--- config.mk ---
export PLATFORM = ihp-sg13g2
export DESIGN_NAME = pipe_hazard_ctrl
export DESIGN_NICKNAME = d
export VERILOG_FILES = /design/src/rtl/pipe_hazard_ctrl.sv
export SDC_FILE = /design/constraint.sdc
export NUM_CORES = 1
export LEC_CHECK = 0
export ABC_AREA = 1
export BUFFER_PORTS_ARGS = -buffer_cell sg13g2_buf_4
export CAP_MARGIN = 15
export CORE_UTILIZATION = 34
export DETAILED_ROUTE_END_ITERATION = 10
export SETUP_SLACK_MARGIN = 0.02
export SYNTH_ARGS = -nofsm -noshare
export SYNTH_HDL_FRONTEND = slang
export SYNTH_SLANG_ARGS = --single-unit
--- constraint.sdc ---
create_clock -name clk -period 3.86 [get_ports clk]
set_clock_uncertainty 0.05 [all_clocks]
set_input_delay 0.579 -clock clk [delete_from_list [all_inputs] [get_ports clk]]
set_output_delay 0.579 -clock clk [all_outputs]
set_load 0.02 [all_outputs]
--- src/rtl/pipe_hazard_ctrl.sv ---
// ---------------------------------------------------------------------------
// pipe_hazard_ctrl
//
// Central stall / flush controller for a 5-stage RV64 pipeline
// (IF, ID, EX, MEM, WB).
//
// The block keeps a two-entry shadow scoreboard of the destinations in flight
// in EX and MEM. It uses that scoreboard to detect RAW hazards against the
// instruction in ID. A memory-wait FSM freezes the whole pipe while the data
// memory is slow and forces a release after MEM_TIMEOUT frozen cycles. A
// fence.i FSM drains EX/MEM before it requests an I-cache invalidate.
//
// Parameters
//   FWD_EN      : 1 = EX/MEM bypass exists, so only load-use stalls;
//                 0 = any RAW hit against EX or MEM stalls.
//   MEM_TIMEOUT : maximum number of frozen cycles for one access (>= 2).
//   CNT_W       : width of the stall performance counter.
//
// Ports
//   clk, rst                 : clock, asynchronous active-high reset
//   id_valid                 : ID holds a valid instruction
//   id_rs1_ena/id_rs1_addr   : ID reads rs1 / rs1 index
//   id_rs2_ena/id_rs2_addr   : ID reads rs2 / rs2 index
//   id_rd_ena/id_rd_addr     : ID writes rd / rd index
//   id_mem_to_reg            : ID instruction is a load
//   id_fence_i               : ID instruction is fence.i
//   ex_redirect              : EX resolved a taken control transfer
//   mem_req, mem_ready       : MEM data-access handshake
//   pc_stall, ifid_stall     : hold PC / hold IF/ID
//   ifid_flush               : clear IF/ID to a NOP
//   idex_bubble              : load a NOP into ID/EX
//   pipe_freeze              : hold every pipeline register
//   fence_i_pulse            : one-cycle I-cache invalidate request
//   mem_timeout              : one-cycle forced completion (error) for MEM
//   stall_cycles             : saturating count of cycles with pc_stall=1
// ---------------------------------------------------------------------------
module pipe_hazard_ctrl #(
  parameter int FWD_EN      = 1,
  parameter int MEM_TIMEOUT = 16,
  parameter int CNT_W       = 64
) (
  input  logic             clk,
  input  logic             rst,
  input  logic             id_valid,
  input  logic             id_rs1_ena,
  input  logic [4:0]       id_rs1_addr,
  input  logic             id_rs2_ena,
  input  logic [4:0]       id_rs2_addr,
  input  logic             id_rd_ena,
  input  logic [4:0]       id_rd_addr,
  input  logic             id_mem_to_reg,
  input  logic             id_fence_i,
  input  logic             ex_redirect,
  input  logic             mem_req,
  input  logic             mem_ready,
  output logic             pc_stall,
  output logic             ifid_stall,
  output logic             ifid_flush,
  output logic             idex_bubble,
  output logic             pipe_freeze,
  output logic             fence_i_pulse,
  output logic             mem_timeout,
  output logic [CNT_W-1:0] stall_cycles
);

  // The wait counter must be able to hold MEM_TIMEOUT itself.
  localparam int                WCNT_W     = $clog2(MEM_TIMEOUT + 1);
  localparam logic [WCNT_W-1:0] WCNT_LIMIT = WCNT_W'(MEM_TIMEOUT);
  localparam logic [WCNT_W-1:0] WCNT_ONE   = WCNT_W'(1);
  localparam logic [CNT_W-1:0]  SCNT_ONE   = CNT_W'(1);

  typedef enum logic {
    MEM_RUN  = 1'b0,
    MEM_WAIT = 1'b1
  } mem_state_e;

  typedef enum logic {
    FEN_IDLE  = 1'b0,
    FEN_DRAIN = 1'b1
  } fen_state_e;

  // -------------------------------------------------------------------------
  // State
  // -------------------------------------------------------------------------
  mem_state_e        mem_state_q;
  logic [WCNT_W-1:0] wait_cnt_q;
  fen_state_e        fen_state_q;

  // Shadow scoreboard. Index 0 is the EX stage and index 1 is the MEM stage.
  // Only EX needs the load flag. Once a load reaches MEM, its data is either
  // bypassed (FWD_EN=1) or the hit stalls anyway (FWD_EN=0).
  logic [1:0]      sh_valid_q, sh_valid_d;
  logic [1:0][4:0] sh_rd_q, sh_rd_d;
  logic            ex_ld_q, ex_ld_d;

  logic [CNT_W-1:0] stall_cnt_q;

  // -------------------------------------------------------------------------
  // Hazard detection
  // -------------------------------------------------------------------------
  logic [1:0] stage_hit;
  logic       lu_fwd;
  logic       lu_nofwd;
  logic       lu;

  genvar gi;
  generate
    for (gi = 0; gi < 2; gi++) begin : g_hit
      // x0 is never a real dependency.
      assign stage_hit[gi] = sh_valid_q[gi] & (sh_rd_q[gi] != 5'd0) &
                             ((id_rs1_ena & (id_rs1_addr == sh_rd_q[gi])) |
                              (id_rs2_ena & (id_rs2_addr == sh_rd_q[gi])));
    end
  endgenerate

  assign lu_fwd   = id_valid & stage_hit[0] & ex_ld_q;
  assign lu_nofwd = id_valid & (|stage_hit);
  assign lu       = (FWD_EN != 0) ? lu_fwd : lu_nofwd;

  // -------------------------------------------------------------------------
  // Memory wait: freeze / timeout decode
  // -------------------------------------------------------------------------
  logic freeze_w;
  logic timeout_w;

  always_comb begin
    freeze_w  = 1'b0;
    timeout_w = 1'b0;
    if (!rst) begin
      case (mem_state_q)
        // The first slow cycle freezes without waiting for a register. It is
        // frozen cycle number 1 of at most MEM_TIMEOUT.
        MEM_RUN: freeze_w = mem_req & ~mem_ready;
        MEM_WAIT: begin
          freeze_w  = ~mem_ready & (wait_cnt_q != WCNT_LIMIT);
          timeout_w = ~mem_ready & (wait_cnt_q == WCNT_LIMIT);
        end
        default: ;
      endcase
    end
  end

  // -------------------------------------------------------------------------
  // fence.i decode
  // -------------------------------------------------------------------------
  logic busy;
  logic fence_req;
  logic draining;
  logic drain_stall;
  logic fence_fire;

  assign busy      = |sh_valid_q;
  assign fence_req = id_valid & id_fence_i & ~ex_redirect & ~freeze_w;
  assign draining  = (fen_state_q == FEN_DRAIN);

  // Stall while anything older is still in flight, whether the drain starts
  // this cycle or is already under way. Redirect and freeze take priority
  // over this stall in the output mux below.
  assign drain_stall = busy & (draining | fence_req);

  // Fire the invalidate once the pipe is empty. A redirect during a drain
  // means the fence was on the wrong path, so it must not fire.
  assign fence_fire  = ~busy & ~freeze_w & ~ex_redirect & (draining | fence_req);

  // -------------------------------------------------------------------------
  // Output strobes, in priority order
  // -------------------------------------------------------------------------
  always_comb begin
    pc_stall      = 1'b0;
    ifid_stall    = 1'b0;
    ifid_flush    = 1'b0;
    idex_bubble   = 1'b0;
    pipe_freeze   = 1'b0;
    fence_i_pulse = 1'b0;
    mem_timeout   = 1'b0;
    if (!rst) begin
      mem_timeout   = timeout_w;
      fence_i_pulse = fence_fire;
      if (freeze_w) begin
        // pc_stall also marks freeze cycles so the counter includes them.
        pipe_freeze = 1'b1;
        pc_stall    = 1'b1;
      end else if (ex_redirect) begin
        ifid_flush  = 1'b1;
        idex_bubble = 1'b1;
      end else if (drain_stall || lu) begin
        pc_stall    = 1'b1;
        ifid_stall  = 1'b1;
        idex_bubble = 1'b1;
      end
    end
  end

  // -------------------------------------------------------------------------
  // Shadow scoreboard next state
  // -------------------------------------------------------------------------
  logic issue;

  assign issue = id_valid & ~ifid_stall & ~ex_redirect;

  always_comb begin
    sh_valid_d = sh_valid_q;
    sh_rd_d    = sh_rd_q;
    ex_ld_d    = ex_ld_q;
    if (!freeze_w) begin
      sh_valid_d[1] = sh_valid_q[0];
      sh_rd_d[1]    = sh_rd_q[0];
      sh_valid_d[0] = issue;
      sh_rd_d[0]    = (issue & id_rd_ena) ? id_rd_addr : 5'd0;
      ex_ld_d       = issue & id_mem_to_reg;
    end
  end

  always_ff @(posedge clk or posedge rst) begin
    if (rst) begin
      sh_valid_q <= '0;
      sh_rd_q    <= '0;
      ex_ld_q    <= 1'b0;
    end else begin
      sh_valid_q <= sh_valid_d;
      sh_rd_q    <= sh_rd_d;
      ex_ld_q    <= ex_ld_d;
    end
  end

  // -------------------------------------------------------------------------
  // Memory-wait FSM
  // -------------------------------------------------------------------------
  always_ff @(posedge clk or posedge rst) begin
    if (rst) begin
      mem_state_q <= MEM_RUN;
      wait_cnt_q  <= '0;
    end else begin
      case (mem_state_q)
        MEM_RUN: begin
          if (mem_req && !mem_ready) begin
            mem_state_q <= MEM_WAIT;
            wait_cnt_q  <= WCNT_ONE;
          end
        end
        MEM_WAIT: begin
          if (mem_ready || (wait_cnt_q == WCNT_LIMIT)) begin
            mem_state_q <= MEM_RUN;
            wait_cnt_q  <= '0;
          end else begin
            wait_cnt_q <= wait_cnt_q + WCNT_ONE;
          end
        end
        default: begin
          mem_state_q <= MEM_RUN;
          wait_cnt_q  <= '0;
        end
      endcase
    end
  end

  // -------------------------------------------------------------------------
  // fence.i drain FSM
  // -------------------------------------------------------------------------
  always_ff @(posedge clk or posedge rst) begin
    if (rst) begin
      fen_state_q <= FEN_IDLE;
    end else begin
      case (fen_state_q)
        FEN_IDLE: begin
          if (fence_req && busy) begin
            fen_state_q <= FEN_DRAIN;
          end
        end
        FEN_DRAIN: begin
          // Leave the drain state on completion or on a wrong-path abort.
          // While frozen, keep draining.
          if (!freeze_w && (ex_redirect || !busy)) begin
            fen_state_q <= FEN_IDLE;
          end
        end
        default: fen_state_q <= FEN_IDLE;
      endcase
    end
  end

  // -------------------------------------------------------------------------
  // Stall performance counter (saturating)
  // -------------------------------------------------------------------------
  always_ff @(posedge clk or posedge rst) begin
    if (rst) begin
      stall_cnt_q <= '0;
    end else if (pc_stall && !(&stall_cnt_q)) begin
      stall_cnt_q <= stall_cnt_q + SCNT_ONE;
    end
  end

  assign stall_cycles = stall_cnt_q;

endmodule

**After elaboration in Yosys (flattened, before gate mapping)**

Cells that the tools add are included.

- $add $sub $neg: 2
- Equality and inequality tests: 5
- Muxes and demuxes: 29
- Bitwise operators: 29
- Reduce and logical (&&, ||, !) cells: 14

Operator list:

| operator | count |
|---|---|
| 64-bit by 1-bit adder with 64-bit output (second input constant) | 1 |
| 64-bit AND reduction | 1 |
| 1-bit two-way mux | 22 |
| 1-bit bitwise AND | 20 |
| 5-bit two-way mux | 3 |
| 5-bit equality test | 2 |
| 5-bit case mux with 2 select lines | 1 |
| 1-bit inverter | 7 |
| 1-bit case mux with 2 select lines | 3 |
| 5-bit by 1-bit adder with 5-bit output (second input constant) | 1 |
| 5-bit equality test (second input constant) | 1 |
| 5-bit inequality test (second input constant) | 1 |
| 5-bit nonzero test | 1 |
| 1-bit logical AND | 4 |
| 1-bit zero test | 4 |
| 1-bit logical OR | 3 |
| 2-bit inequality test (second input constant) | 1 |
| 1-bit bitwise OR | 2 |
| 2-bit OR reduction | 1 |

- Flip-flop bits (word level): 79
- Word-level logic and storage cells: 86

**Logic depth before layout (Yosys ltp)**

Gate-level depths: netlist of the first run.

- Depth in word-level cells: 18
- Depth in mapped cells: 17

**Worst setup path after synthesis of the first run**

No wires, ideal clock.

- Path kind: input port to output port
- Start point: input port rst
- End point: output port idex_bubble
- Arrival: 2.356 ns
- Required time: 3.231 ns
- Setup slack: 0.875 ns
- Stages: 8
- Buffers on the path: 0
- Cell sequence: inv_1 > nand2_2 > nand2_2 > nand2_2 > nand2_2 > nand2_2 > nand2_1 > nand2b_1

- Longest elaborated chain between the ends: 10

Ends and longest elaborated chain:

| item | RTL line | source |
|---|---|---|
| start: declaration | 43 | `input logic rst,` |
| 1-bit two-way mux | 129 | `if (!rst) begin` |
| 1-bit inverter | 153 | `assign fence_req = id_valid & id_fence_i & ~ex_redirect & ~freeze_w;` |
| 1-bit bitwise AND | 153 |  |
| 1-bit bitwise OR | 159 | `assign drain_stall = busy & (draining \| fence_req);` |
| 1-bit bitwise AND | 159 |  |
| 1-bit logical OR | 186 | `end else if (drain_stall \|\| lu) begin` |
| 1-bit two-way mux | 186 |  |
| 1-bit two-way mux | 183 | `end else if (ex_redirect) begin` |
| 1-bit two-way mux | 179 | `if (freeze_w) begin` |
| 1-bit two-way mux * | 176 | `if (!rst) begin` |
| end: declaration | 59 | `output logic idex_bubble,` |

Every way passes the cells marked *; elsewhere a longest branch is shown, timed or not.

**Worst setup path after layout of the first run**

- Start point: register wait_cnt_q[1]
- End point: output port ifid_stall

- Longest elaborated chain between the ends: 13

Ends and longest elaborated chain:

| item | RTL line | source |
|---|---|---|
| start: declaration | 86 | `logic [WCNT_W-1:0] wait_cnt_q;` |
| start signal: assignment | 246 | `wait_cnt_q <= wait_cnt_q + WCNT_ONE;` |
| 5-bit inequality test * | 135 | `freeze_w = ~mem_ready & (wait_cnt_q != WCNT_LIMIT);` |
| 1-bit bitwise AND * | 135 |  |
| 1-bit case mux with 2 select lines * | 130 | `case (mem_state_q)` |
| 1-bit two-way mux * | 129 |  |
| 1-bit inverter | 153 |  |
| 1-bit bitwise AND | 153 |  |
| 1-bit bitwise OR | 159 |  |
| 1-bit bitwise AND | 159 |  |
| 1-bit logical OR | 186 |  |
| 1-bit two-way mux | 186 |  |
| 1-bit two-way mux | 183 |  |
| 1-bit two-way mux * | 179 |  |
| 1-bit two-way mux * | 176 |  |
| end: declaration | 57 | `output logic ifid_stall,` |

Marks and branches as above.

==> results of run 1 <==
## cells in the final DEF (no fill, tap or decap), types with 9 or more instances in the layout
cell type,instances
nand2_1,80
buf_4,96
xnor2_1,36
nand3_1,34
inv_1,76
nand2_2,16
nor3_1,26
buf_1,18
dfrbpq_1,79
a21oi_1,14
xor2_1,16
o21ai_1,15
nor2_2,9
nor2_1,54
buf_16,16
nor2b_1,14
nand4_1,11
## kinds of logic (layout without fill, tap and decap cells)
logic type,after synthesis,count (layout),synth area share (%)
simple gates,271,271,30.14
buf+inv,84,211,6.511
flops,79,79,49.42
xor+xnor,52,52,9.639
compound gates,35,35,4.285
## layer usage
layer	GRT usage, %	vias up
Metal5	0	-
Metal4	0	0
Metal3	10.31	46
Metal2	15.78	1637
Metal1	-	1974
## per-stage QoR
| step | hold slack, ps | worst slack, ps | instances |
|---|---|---|---|
| 6_report | 240.2 | 1730 | 648 |
| 3_3_place_gp | 235.0 | 1701 | 630 |
| 5_1_grt | 262.4 | 1590 | 648 |
| 3_5_place_dp | 235.4 | 1669 | 630 |
| 4_1_cts | 243.1 | 1711 | 648 |
| 2_1_floorplan | 212.0 | 874.9 | 521 |
## worst max-delay path, delay by kind of cell, from the launching register on
kind | cells | cell delay, ps
flip-flops | 1 | 190
AND/OR/NAND/NOR | 11 | 880
buffers and inverters | 1 | 120
## cell type report
type / count / share of cell area, %
repair buffers: 114 / 15.18
clock buffers: 17 / 7.466
inverters: 79 / 4.356
flip-flops and latches: 79 / 38.56
multi-input cells: 358 / 34.38
clock inverters: 1 / 0.05423
## worst paths after layout
path	slack, ps	end	from
max	1730	ifid_stall	wait_cnt_q[1]
min reg2reg	240	stall_cycles[24]	stall_cycles[24]
min in group asynchronous	550	draining	rst
max reg2reg	1840	stall_cycles[8]	stall_cycles[0]
max in group asynchronous	2410	stall_cycles[9]	rst
min	240	stall_cycles[24]	stall_cycles[24]
## power by group
part | internal, W | switching (W)
registers | 0.00115 | 0.0000242
clock network | 0.000620 | 0.000261
logic | 0.0000710 | 0.0000883
## sequential cells by signal, indices dropped and copies added (netlist names)
signal / flops
stall_cycles: 64
sh_rd_q: 5
wait_cnt_q: 5
sh_valid_q: 2
draining: 1
ex_ld_q: 1
mem_state_q: 1
==> metrics.csv, run 1 <==
stage;metric;value;unit
routing;Vias/cell;5.644;
sta;worst-margin pin slew;257.8;ps
clock_tree;post-CTS sizing;0;
clock_tree;clk slew on worst S/H paths;30;ps
clock_tree;insertion delay to the later sink of the worst-skew pair;290;ps
sta;Hold Fails Final Rpt;0;
finish;Ant. Diodes;0;
routing;DR pass1 iterations;4;
synth;Synth Instances;521;
routing;Final ANT Viol Nets;0;
sta;max-fanout violation count;1;
pwr;Pwr Total;0.002212;W
min_path;min-delay worst type;flop to flop;
pwr;Leakage;824.9;nW
setup_path;CP Data Arrival Time;1500;ps
setup_path;critical path type;flop to primary output;
clock_tree;TritonCTS clock tree;built;
global_route;Total GRT Usage;6.387;%
placed_design;port bufs;96;
placed_design;detailed-placement wirelength estimate;12900;microns
die;die height;186.8;microns
synth;top post-synthesis cells by area;dfrbpq_1 (49%), nand2_1 (7.4%), xnor2_1 (6.7%);
finish;ratio of cells with drive above 1 in the final layout;23.92;%
sta;setup violators final;0;
clock_tree;Clock Path Buffers;2;
finish;Syn-to-layout area delta;28.17;%
pwr;IR drop worst, VDD;2.654;mV
setup_path;critical path, cell by cell;nor2_2, nand3_1, nand2_2, nand2_2, nand2_2, nand2_2, nand2_2, nand2_2, nand2_2, nand2_1, nor2_1, buf_4;
synth;synthesized netlist net count;547;
synth;most numerous cell in the Yosys netlist;nand2_1;
finish;Multi-input gate area;3451;sq um
global_route;pin count of the biggest net entering global routing;17;
global_route;initial antenna violation count;0;
outcome;status;complete, but fails checks;
setup_path;slowest CP cell;dfrbpq_1;
global_route;first-pass GRT wire length;25500;microns
setup_path;worst endpoint required time;3230;ps
die;Die Footprint;34880;sq um
finish;Core Util, Final;45.03;%
clock_tree;root buf cell;buf_8;
clock_tree;total CTS buffers;17;
finish;Final Net Count;675;
finish;design area;10040;sq um
pwr;power per cell area;220.4;nW/um^2
sta;Period Utilization, post-route;55.18;%
job;Max-cap violations;0;
synth;Yosys cell types;28;
clock_tree;Hold-fix buffers, CTS;0;
sta;setup_tns;0;ps
sta;fmax;469.5;MHz
setup_path;most used cell along the critical path;nand2_2;
routing;Wirelength per Cell;24.28;microns
die;total core area;22290;sq um
die;FP Rows;39;
synth;sequential-to-total area share from yosys stat;49.42;%
clock_tree;clock sink total;79;
synth;synthesized area;7831;sq um
synth;Synth top area share;49.42;%
synth;Syn Area/Cell;15.03;sq um
global_route;vias in the first global route;3952;
routing;wire length on Metal2;8530;microns
clock_tree;CTS H-tree depth;4;
placed_design;placed cell area;9282;sq um
sta;Final Max Slew Viols;0;
routing;routed wl Metal4;276;microns
sta;crit path time final;2130;ps
global_route;Overflow after GRT;0;
synth;Synth Warn #;1;
setup_path;Reg2Reg Depth;15;
routing;initial drt markers;192;
die;number of I/O pins;97;
synth;synth cell count leaders;nand2_1 (80), dfrbpq_1 (79), inv_1 (75), nor2_1 (54), xnor2_1 (36);
routing;Metal3 Wirelength;6926;microns
die;initial core utilization;35.13;%
outcome;failing checks;max-fanout violations;
sta;Slew HR;89.72;%
setup_path;Crit Path Max Fanout;5;
routing;Final Routed Wirelength;15730;microns
die;Tap Cells;0;
synth;register bit total from synthesis;79;
routing;via count;3657;
setup_path;Critical Path Start Type;flop;
die;Die X;186.8;microns
routing;top routing layer in use;Metal4;
placed_design;RD Place Congestion;0.5017;
routing;DR DRC count;0;
setup_path;CP Capture Type;primary output;
finish;Filler cells;1366;
clock_tree;post-CTS setup buffers;0;
synth;Yosys top cell by area;dfrbpq_1;
setup_path;CP max stage delay;190;ps
min_path;hold path depth;1;
finish;register area;3870;sq um
synth;Synth Flop Type;dfrbpq_1;
sta;RSZ-0062 raised after global routing;false;
Note: power is estimated with default switching activity, not from simulation.
==> run 2, diff against run 1 <==
==> constraint.sdc (replaced) <==
create_clock -name clk -period 1.8 [get_ports clk]
set_clock_uncertainty 0.05 [all_clocks]
set_input_delay 0.27 -clock clk [delete_from_list [all_inputs] [get_ports clk]]
set_output_delay 0.27 -clock clk [all_outputs]
set_load 0.02 [all_outputs]
==> metrics.csv, run 2 (same netlist as run 1, synthesis figures left out) <==
stage;metric;value;unit
pwr;Flop pwr share;52.0;%
sta;Period Utilization, post-route;96.66;%
sta;fmax;574.7;MHz
pwr;Leakage;783.2;nW
min_path;min-delay worst type;input pin to flop;
setup_path;Crit Path Max Fanout;3;
setup_path;worst endpoint required time;1480;ps
finish;Core Util, Final;48.88;%
outcome;failing checks;max-fanout violations;
setup_path;CP Capture Type;primary output;
outcome;status;complete, but fails checks;
setup_path;CP max stage delay;200;ps
placed_design;RD Place Congestion;0.5065;
global_route;initial antenna violation count;0;
finish;max FFs per register;64;
pwr;power per cell area;441.5;nW/um^2
sta;worst-margin pin slew;243.4;ps
die;number of I/O pins;97;
setup_path;slowest CP cell;dfrbpq_2;
global_route;Total GRT Usage;6.407;%
pwr;Int Power;0.003982;W
routing;wire length on Metal2;9426;microns
global_route;Overflow after GRT;0;
pwr;Clk network pwr share;39.5;%
global_route;pin count of the biggest net entering global routing;17;
finish;most common cell after layout, fill and taps aside;buf_1;
clock_tree;TritonCTS clock tree;built;
global_route;vias in the first global route;4079;
sta;Slew HR;90.29;%
placed_design;placed insts;661;
routing;Metal3 Wirelength;7283;microns
setup_path;critical path type;flop to primary output;
setup_path;CP Data Arrival Time;1420;ps
routing;Final ANT Viol Nets;0;
clock_tree;total CTS buffers;17;
placed_design;detailed-placement wirelength estimate;13120;microns
die;die height;186.8;microns
routing;Wirelength per Cell;22.76;microns
setup_path;most used cell along the critical path;buf_1;
pwr;sw frac;17.21;%
finish;Final Net Count;772;
routing;initial drt markers;244;
die;FP Rows;39;
routing;Vias/cell;5.489;
clock_tree;insertion delay to the later sink of the worst-skew pair;300;ps
finish;Non-Filler Instances;745;
clock_tree;clock sink total;79;
global_route;first-pass GRT wire length;25650;microns
die;total core area;22290;sq um
pwr;sw power;0.0008277;W
sta;crit path time final;1740;ps
routing;DR DRC count;0;
sta;RSZ-0062 raised after global routing;true;
sta;Final Max Slew Viols;0;
clock_tree;clk slew on worst S/H paths;30;ps
routing;routed wl Metal4;246;microns
clock_tree;CTS H-tree depth;4;
die;Die X;186.8;microns
sta;max-fanout violation count;1;
die;Die Footprint;34880;sq um
finish;most frequent cells in the layout;buf_1 (106), buf_4 (98), inv_1 (74), nand2_1 (73), dfrbpq_1 (72);
setup_path;critical path, cell by cell;buf_1, buf_1, buf_1, buf_1, buf_1, buf_1, buf_1, buf_1, buf_1, buf_1, buf_1, buf_1, buf_4;
placed_design;placed cell area;9533;sq um
setup_path;Reg2Reg Depth;12;
pwr;Combinational Power Share;8.6;%
job;Max-cap violations;0;
sta;Hold Fails Final Rpt;0;
pwr;IR drop worst, VDD;6.014;mV
sta;setup violators final;0;
clock_tree;Clock Path Buffers;2;
die;Tap Cells;0;
finish;Ant. Diodes;0;
sta;setup_tns;0;ps
placed_design;port bufs;96;
die;initial core utilization;35.13;%
finish;Syn-to-layout area delta;39.13;%
routing;DR pass1 iterations;4;
setup_path;Critical Path Start Type;flop;
finish;ratio of cells with drive above 1 in the final layout;25.10;%
routing;via count;4089;
min_path;hold path depth;3;
sta;worst hold slack;89.88;ps
clock_tree;root buf cell;buf_8;
routing;Final Routed Wirelength;16960;microns
finish;design area;10900;sq um
[run 2: critical path, delay by kind of cell, from the launching register on]
family	cells	cell delay, ps
buf+inv	13	940
flops	1	200
[run 2: area by class of cell]
cell class / instances / area [sq um]
timing repair buffer: 211 / 2299
sequential: 79 / 3883
fill: 1309 / 11390
clock buffer: 17 / 749.3
clock inverter: 1 / 5.443
inverter: 79 / 444.5
multi-input combinational: 358 / 3514
[run 2: through the flow]
stage          setup slack [ps]  total power, W
3_3_place_gp              8.628        0.002897
6_report                  60.07        0.004811
4_1_cts                   20.01        0.004819
5_1_grt                  -57.09        0.004961
3_5_place_dp             -40.17        0.002909
2_1_floorplan             214.0        0.002712
[run 2: path summary, 6_finish.rpt]
check / startpoint / end / slack, ps
min: id_mem_to_reg / ex_ld_q / 90
max reg2reg: stall_cycles[9] / stall_cycles[61] / 90
max in group asynchronous: rst / stall_cycles[33] / 610
max: stall_cycles[7] / stall_cycles[7] / 60
min reg2reg: wait_cnt_q[2] / wait_cnt_q[2] / 240
min in group asynchronous: rst / wait_cnt_q[0] / 170
[run 2: what timing repair did]
item                       CTS  global route
setup buffers                4            62
pin swaps                    2            21
gates resized for setup      0            29
setup endpoints to repair    9            58
hold buffers                 0             0
[run 2: power by group through the flow]
stage	combinational (W)	clock [W]	sequential, W
after global routing	0.000451	0.00200	0.00251
after floorplan	0.000159	0	0.00255
after detailed placement	0.000393	0	0.00252
after global placement	0.000386	0	0.00251
final	0.000412	0.00190	0.00250
after CTS	0.000395	0.00193	0.00249
[run 2: layer usage]
layer / GRT usage, % / vias up / share of wire [%]
Metal1: - / 2165 / -
Metal2: 16.13 / 1862 / 56
Metal3: 10.11 / 62 / 43
Metal4: 0 / 0 / 1.5
Metal5: 0 / - / 0
==> run 3, diff against run 2 <==
--- a/config.mk
+++ b/config.mk
@@ -10,7 +10,9 @@
 export CAP_MARGIN = 15
 export CORE_UTILIZATION = 34
 export DETAILED_ROUTE_END_ITERATION = 10
+export MAX_ROUTING_LAYER = Metal4
 export SETUP_SLACK_MARGIN = 0.02
+export SKIP_LAST_GASP = 1
 export SYNTH_ARGS = -nofsm -noshare
 export SYNTH_HDL_FRONTEND = slang
 export SYNTH_SLANG_ARGS = --single-unit
==> metrics.csv, run 3 (same netlist as run 1, synthesis figures left out) <==
stage;metric;value;unit
finish;Non-Filler Instances;745;
clock_tree;CTS H-tree depth;4;
setup_path;CP Data Arrival Time;1420;ps
die;Tap Cells;0;
clock_tree;root buf cell;buf_8;
setup_path;critical path type;flop to primary output;
outcome;status;complete, but fails checks;
setup_path;flop2flop setup slack;90;ps
outcome;failing checks;max-fanout violations;
placed_design;placed insts;661;
global_route;vias in the first global route;4118;
global_route;first-pass GRT wire length;25670;microns
sta;max-fanout violation count;1;
global_route;Total GRT Usage;8.854;%
setup_path;Crit Path Max Fanout;3;
sta;Period Utilization, post-route;96.41;%
routing;initial drt markers;250;
routing;DR DRC count;0;
clock_tree;Clock Path Buffers;2;
die;initial core utilization;35.13;%
sta;Slew HR;89.93;%
sta;RSZ-0062 raised after global routing;true;
pwr;IR drop worst, VDD;6.016;mV
placed_design;port bufs;96;
placed_design;RD Place Congestion;0.6286;
finish;Ant. Diodes;0;
job;Max-cap violations;0;
die;Die X;186.8;microns
clock_tree;clock sink total;79;
setup_path;Critical Path Start Type;flop;
routing;Final ANT Viol Nets;0;
global_route;Overflow after GRT;0;
finish;Core Util, Final;48.88;%
sta;worst-margin pin slew;252.5;ps
pwr;power per cell area;441.5;nW/um^2
die;number of I/O pins;97;
placed_design;detailed-placement wirelength estimate;13120;microns
sta;PnR worst setup slack;64.61;ps
global_route;initial antenna violation count;0;
clock_tree;clk slew on worst S/H paths;30;ps
min_path;min-delay worst type;input pin to flop;
finish;Filler cells;1308;
die;total core area;22290;sq um
finish;Final Net Count;772;
placed_design;Placement Setup Slack;-40.17;ps
finish;Syn-to-layout area delta;39.13;%
finish;ratio of cells with drive above 1 in the final layout;25.10;%
sta;setup violators final;0;
global_route;pin count of the biggest net entering global routing;17;
die;FP Rows;39;
pwr;Leakage;783.6;nW
clock_tree;total CTS buffers;17;
routing;Wirelength per Cell;22.83;microns
sta;worst hold slack;90.26;ps
sta;crit path time final;1735;ps
routing;via count;4075;
setup_path;CP Capture Type;primary output;
routing;Vias/cell;5.470;
clock_tree;insertion delay to the later sink of the worst-skew pair;290;ps
finish;most frequent cells in the layout;buf_1 (106), buf_4 (98), inv_1 (74), nand2_1 (73), dfrbpq_1 (72);
routing;DR pass1 iterations;4;
routing;Final Routed Wirelength;17010;microns
die;die height;186.8;microns
clock_tree;Hold-fix buffers, CTS;0;
sta;Hold Fails Final Rpt;0;
setup_path;worst endpoint required time;1480;ps
die;Die Footprint;34880;sq um
finish;most common cell after layout, fill and taps aside;buf_1;
sta;Final Max Slew Viols;0;
sta;fmax;576.2;MHz
finish;max FFs per register;64;
clock_tree;TritonCTS clock tree;built;
run 3: cell counts in the layout (fill, tap and decap cells not counted):
Identical to the previous run, type by type.
run 3: layout make-up:
class | instances | area, sq um | share of cell area [%]
multi-input cells | 358 | 3514 | 32.26
clock inverters | 1 | 5.443 | 0.04996
repair buffers | 211 | 2299 | 21.10
clock buffers | 17 | 749.3 | 6.878
inverters | 79 | 444.5 | 4.080
flip-flops and latches | 79 | 3883 | 35.64
run 3: worst max-delay path, cell delays in order, from the launching register on:
cell      delay, ps
dfrbpq_2        200
buf_1            80
buf_1            80
buf_1            70
buf_1            60
buf_1            80
buf_1            80
buf_1            60
buf_1            70
buf_1            70
buf_1            60
buf_1            60
buf_1            70
buf_4           100
run 3: path summary, 6_finish.rpt:
| kind | from | end | cells past startpoint |
|---|---|---|---|
| setup / recovery | stall_cycles[7] | stall_cycles[7] | 13 |
| hold / removal | id_mem_to_reg | ex_ld_q | 3 |
| setup reg to reg | stall_cycles[9] | stall_cycles[61] | 12 |
| hold reg to reg | wait_cnt_q[2] | wait_cnt_q[2] | 2 |
| max in group asynchronous | rst | stall_cycles[33] | 6 |
| min in group asynchronous | rst | wait_cnt_q[0] | 2 |
run 3: per-layer routing:
metal	share of wire, %	routed length [microns]	track usage [%]	vias to the layer above
Metal4	1.5	249	0	0
Metal3	43	7298	10.10	58
Metal2	56	9464	16.12	1853
Metal5	0	0	-	-
Metal1	-	-	-	2164
run 3: through the flow:
stage | total power [W] | area (sq um) | setup TNS, ps
final | 0.004810 | 10900 | 0
after CTS | 0.004819 | 10320 | 0
after detailed placement | 0.002909 | 9533 | -73.62
after global placement | 0.002897 | 9533 | 0
after floorplan | 0.002712 | 7836 | 0
after global routing | 0.004960 | 10900 | -652.9
run 3: what timing repair did:
item                       in CTS  in global routing
resized for setup               0                 29
setup endpoints to repair       9                 58
cloned                          0                  0
setup buffers                   4                 62
pin swaps                       2                 21
run 3: power by group:
part,switching (W),internal (W),total (W)
clock network,0.000567,0.00133,0.00190
logic,0.000224,0.000189,0.000413
registers,0.0000363,0.00246,0.00250
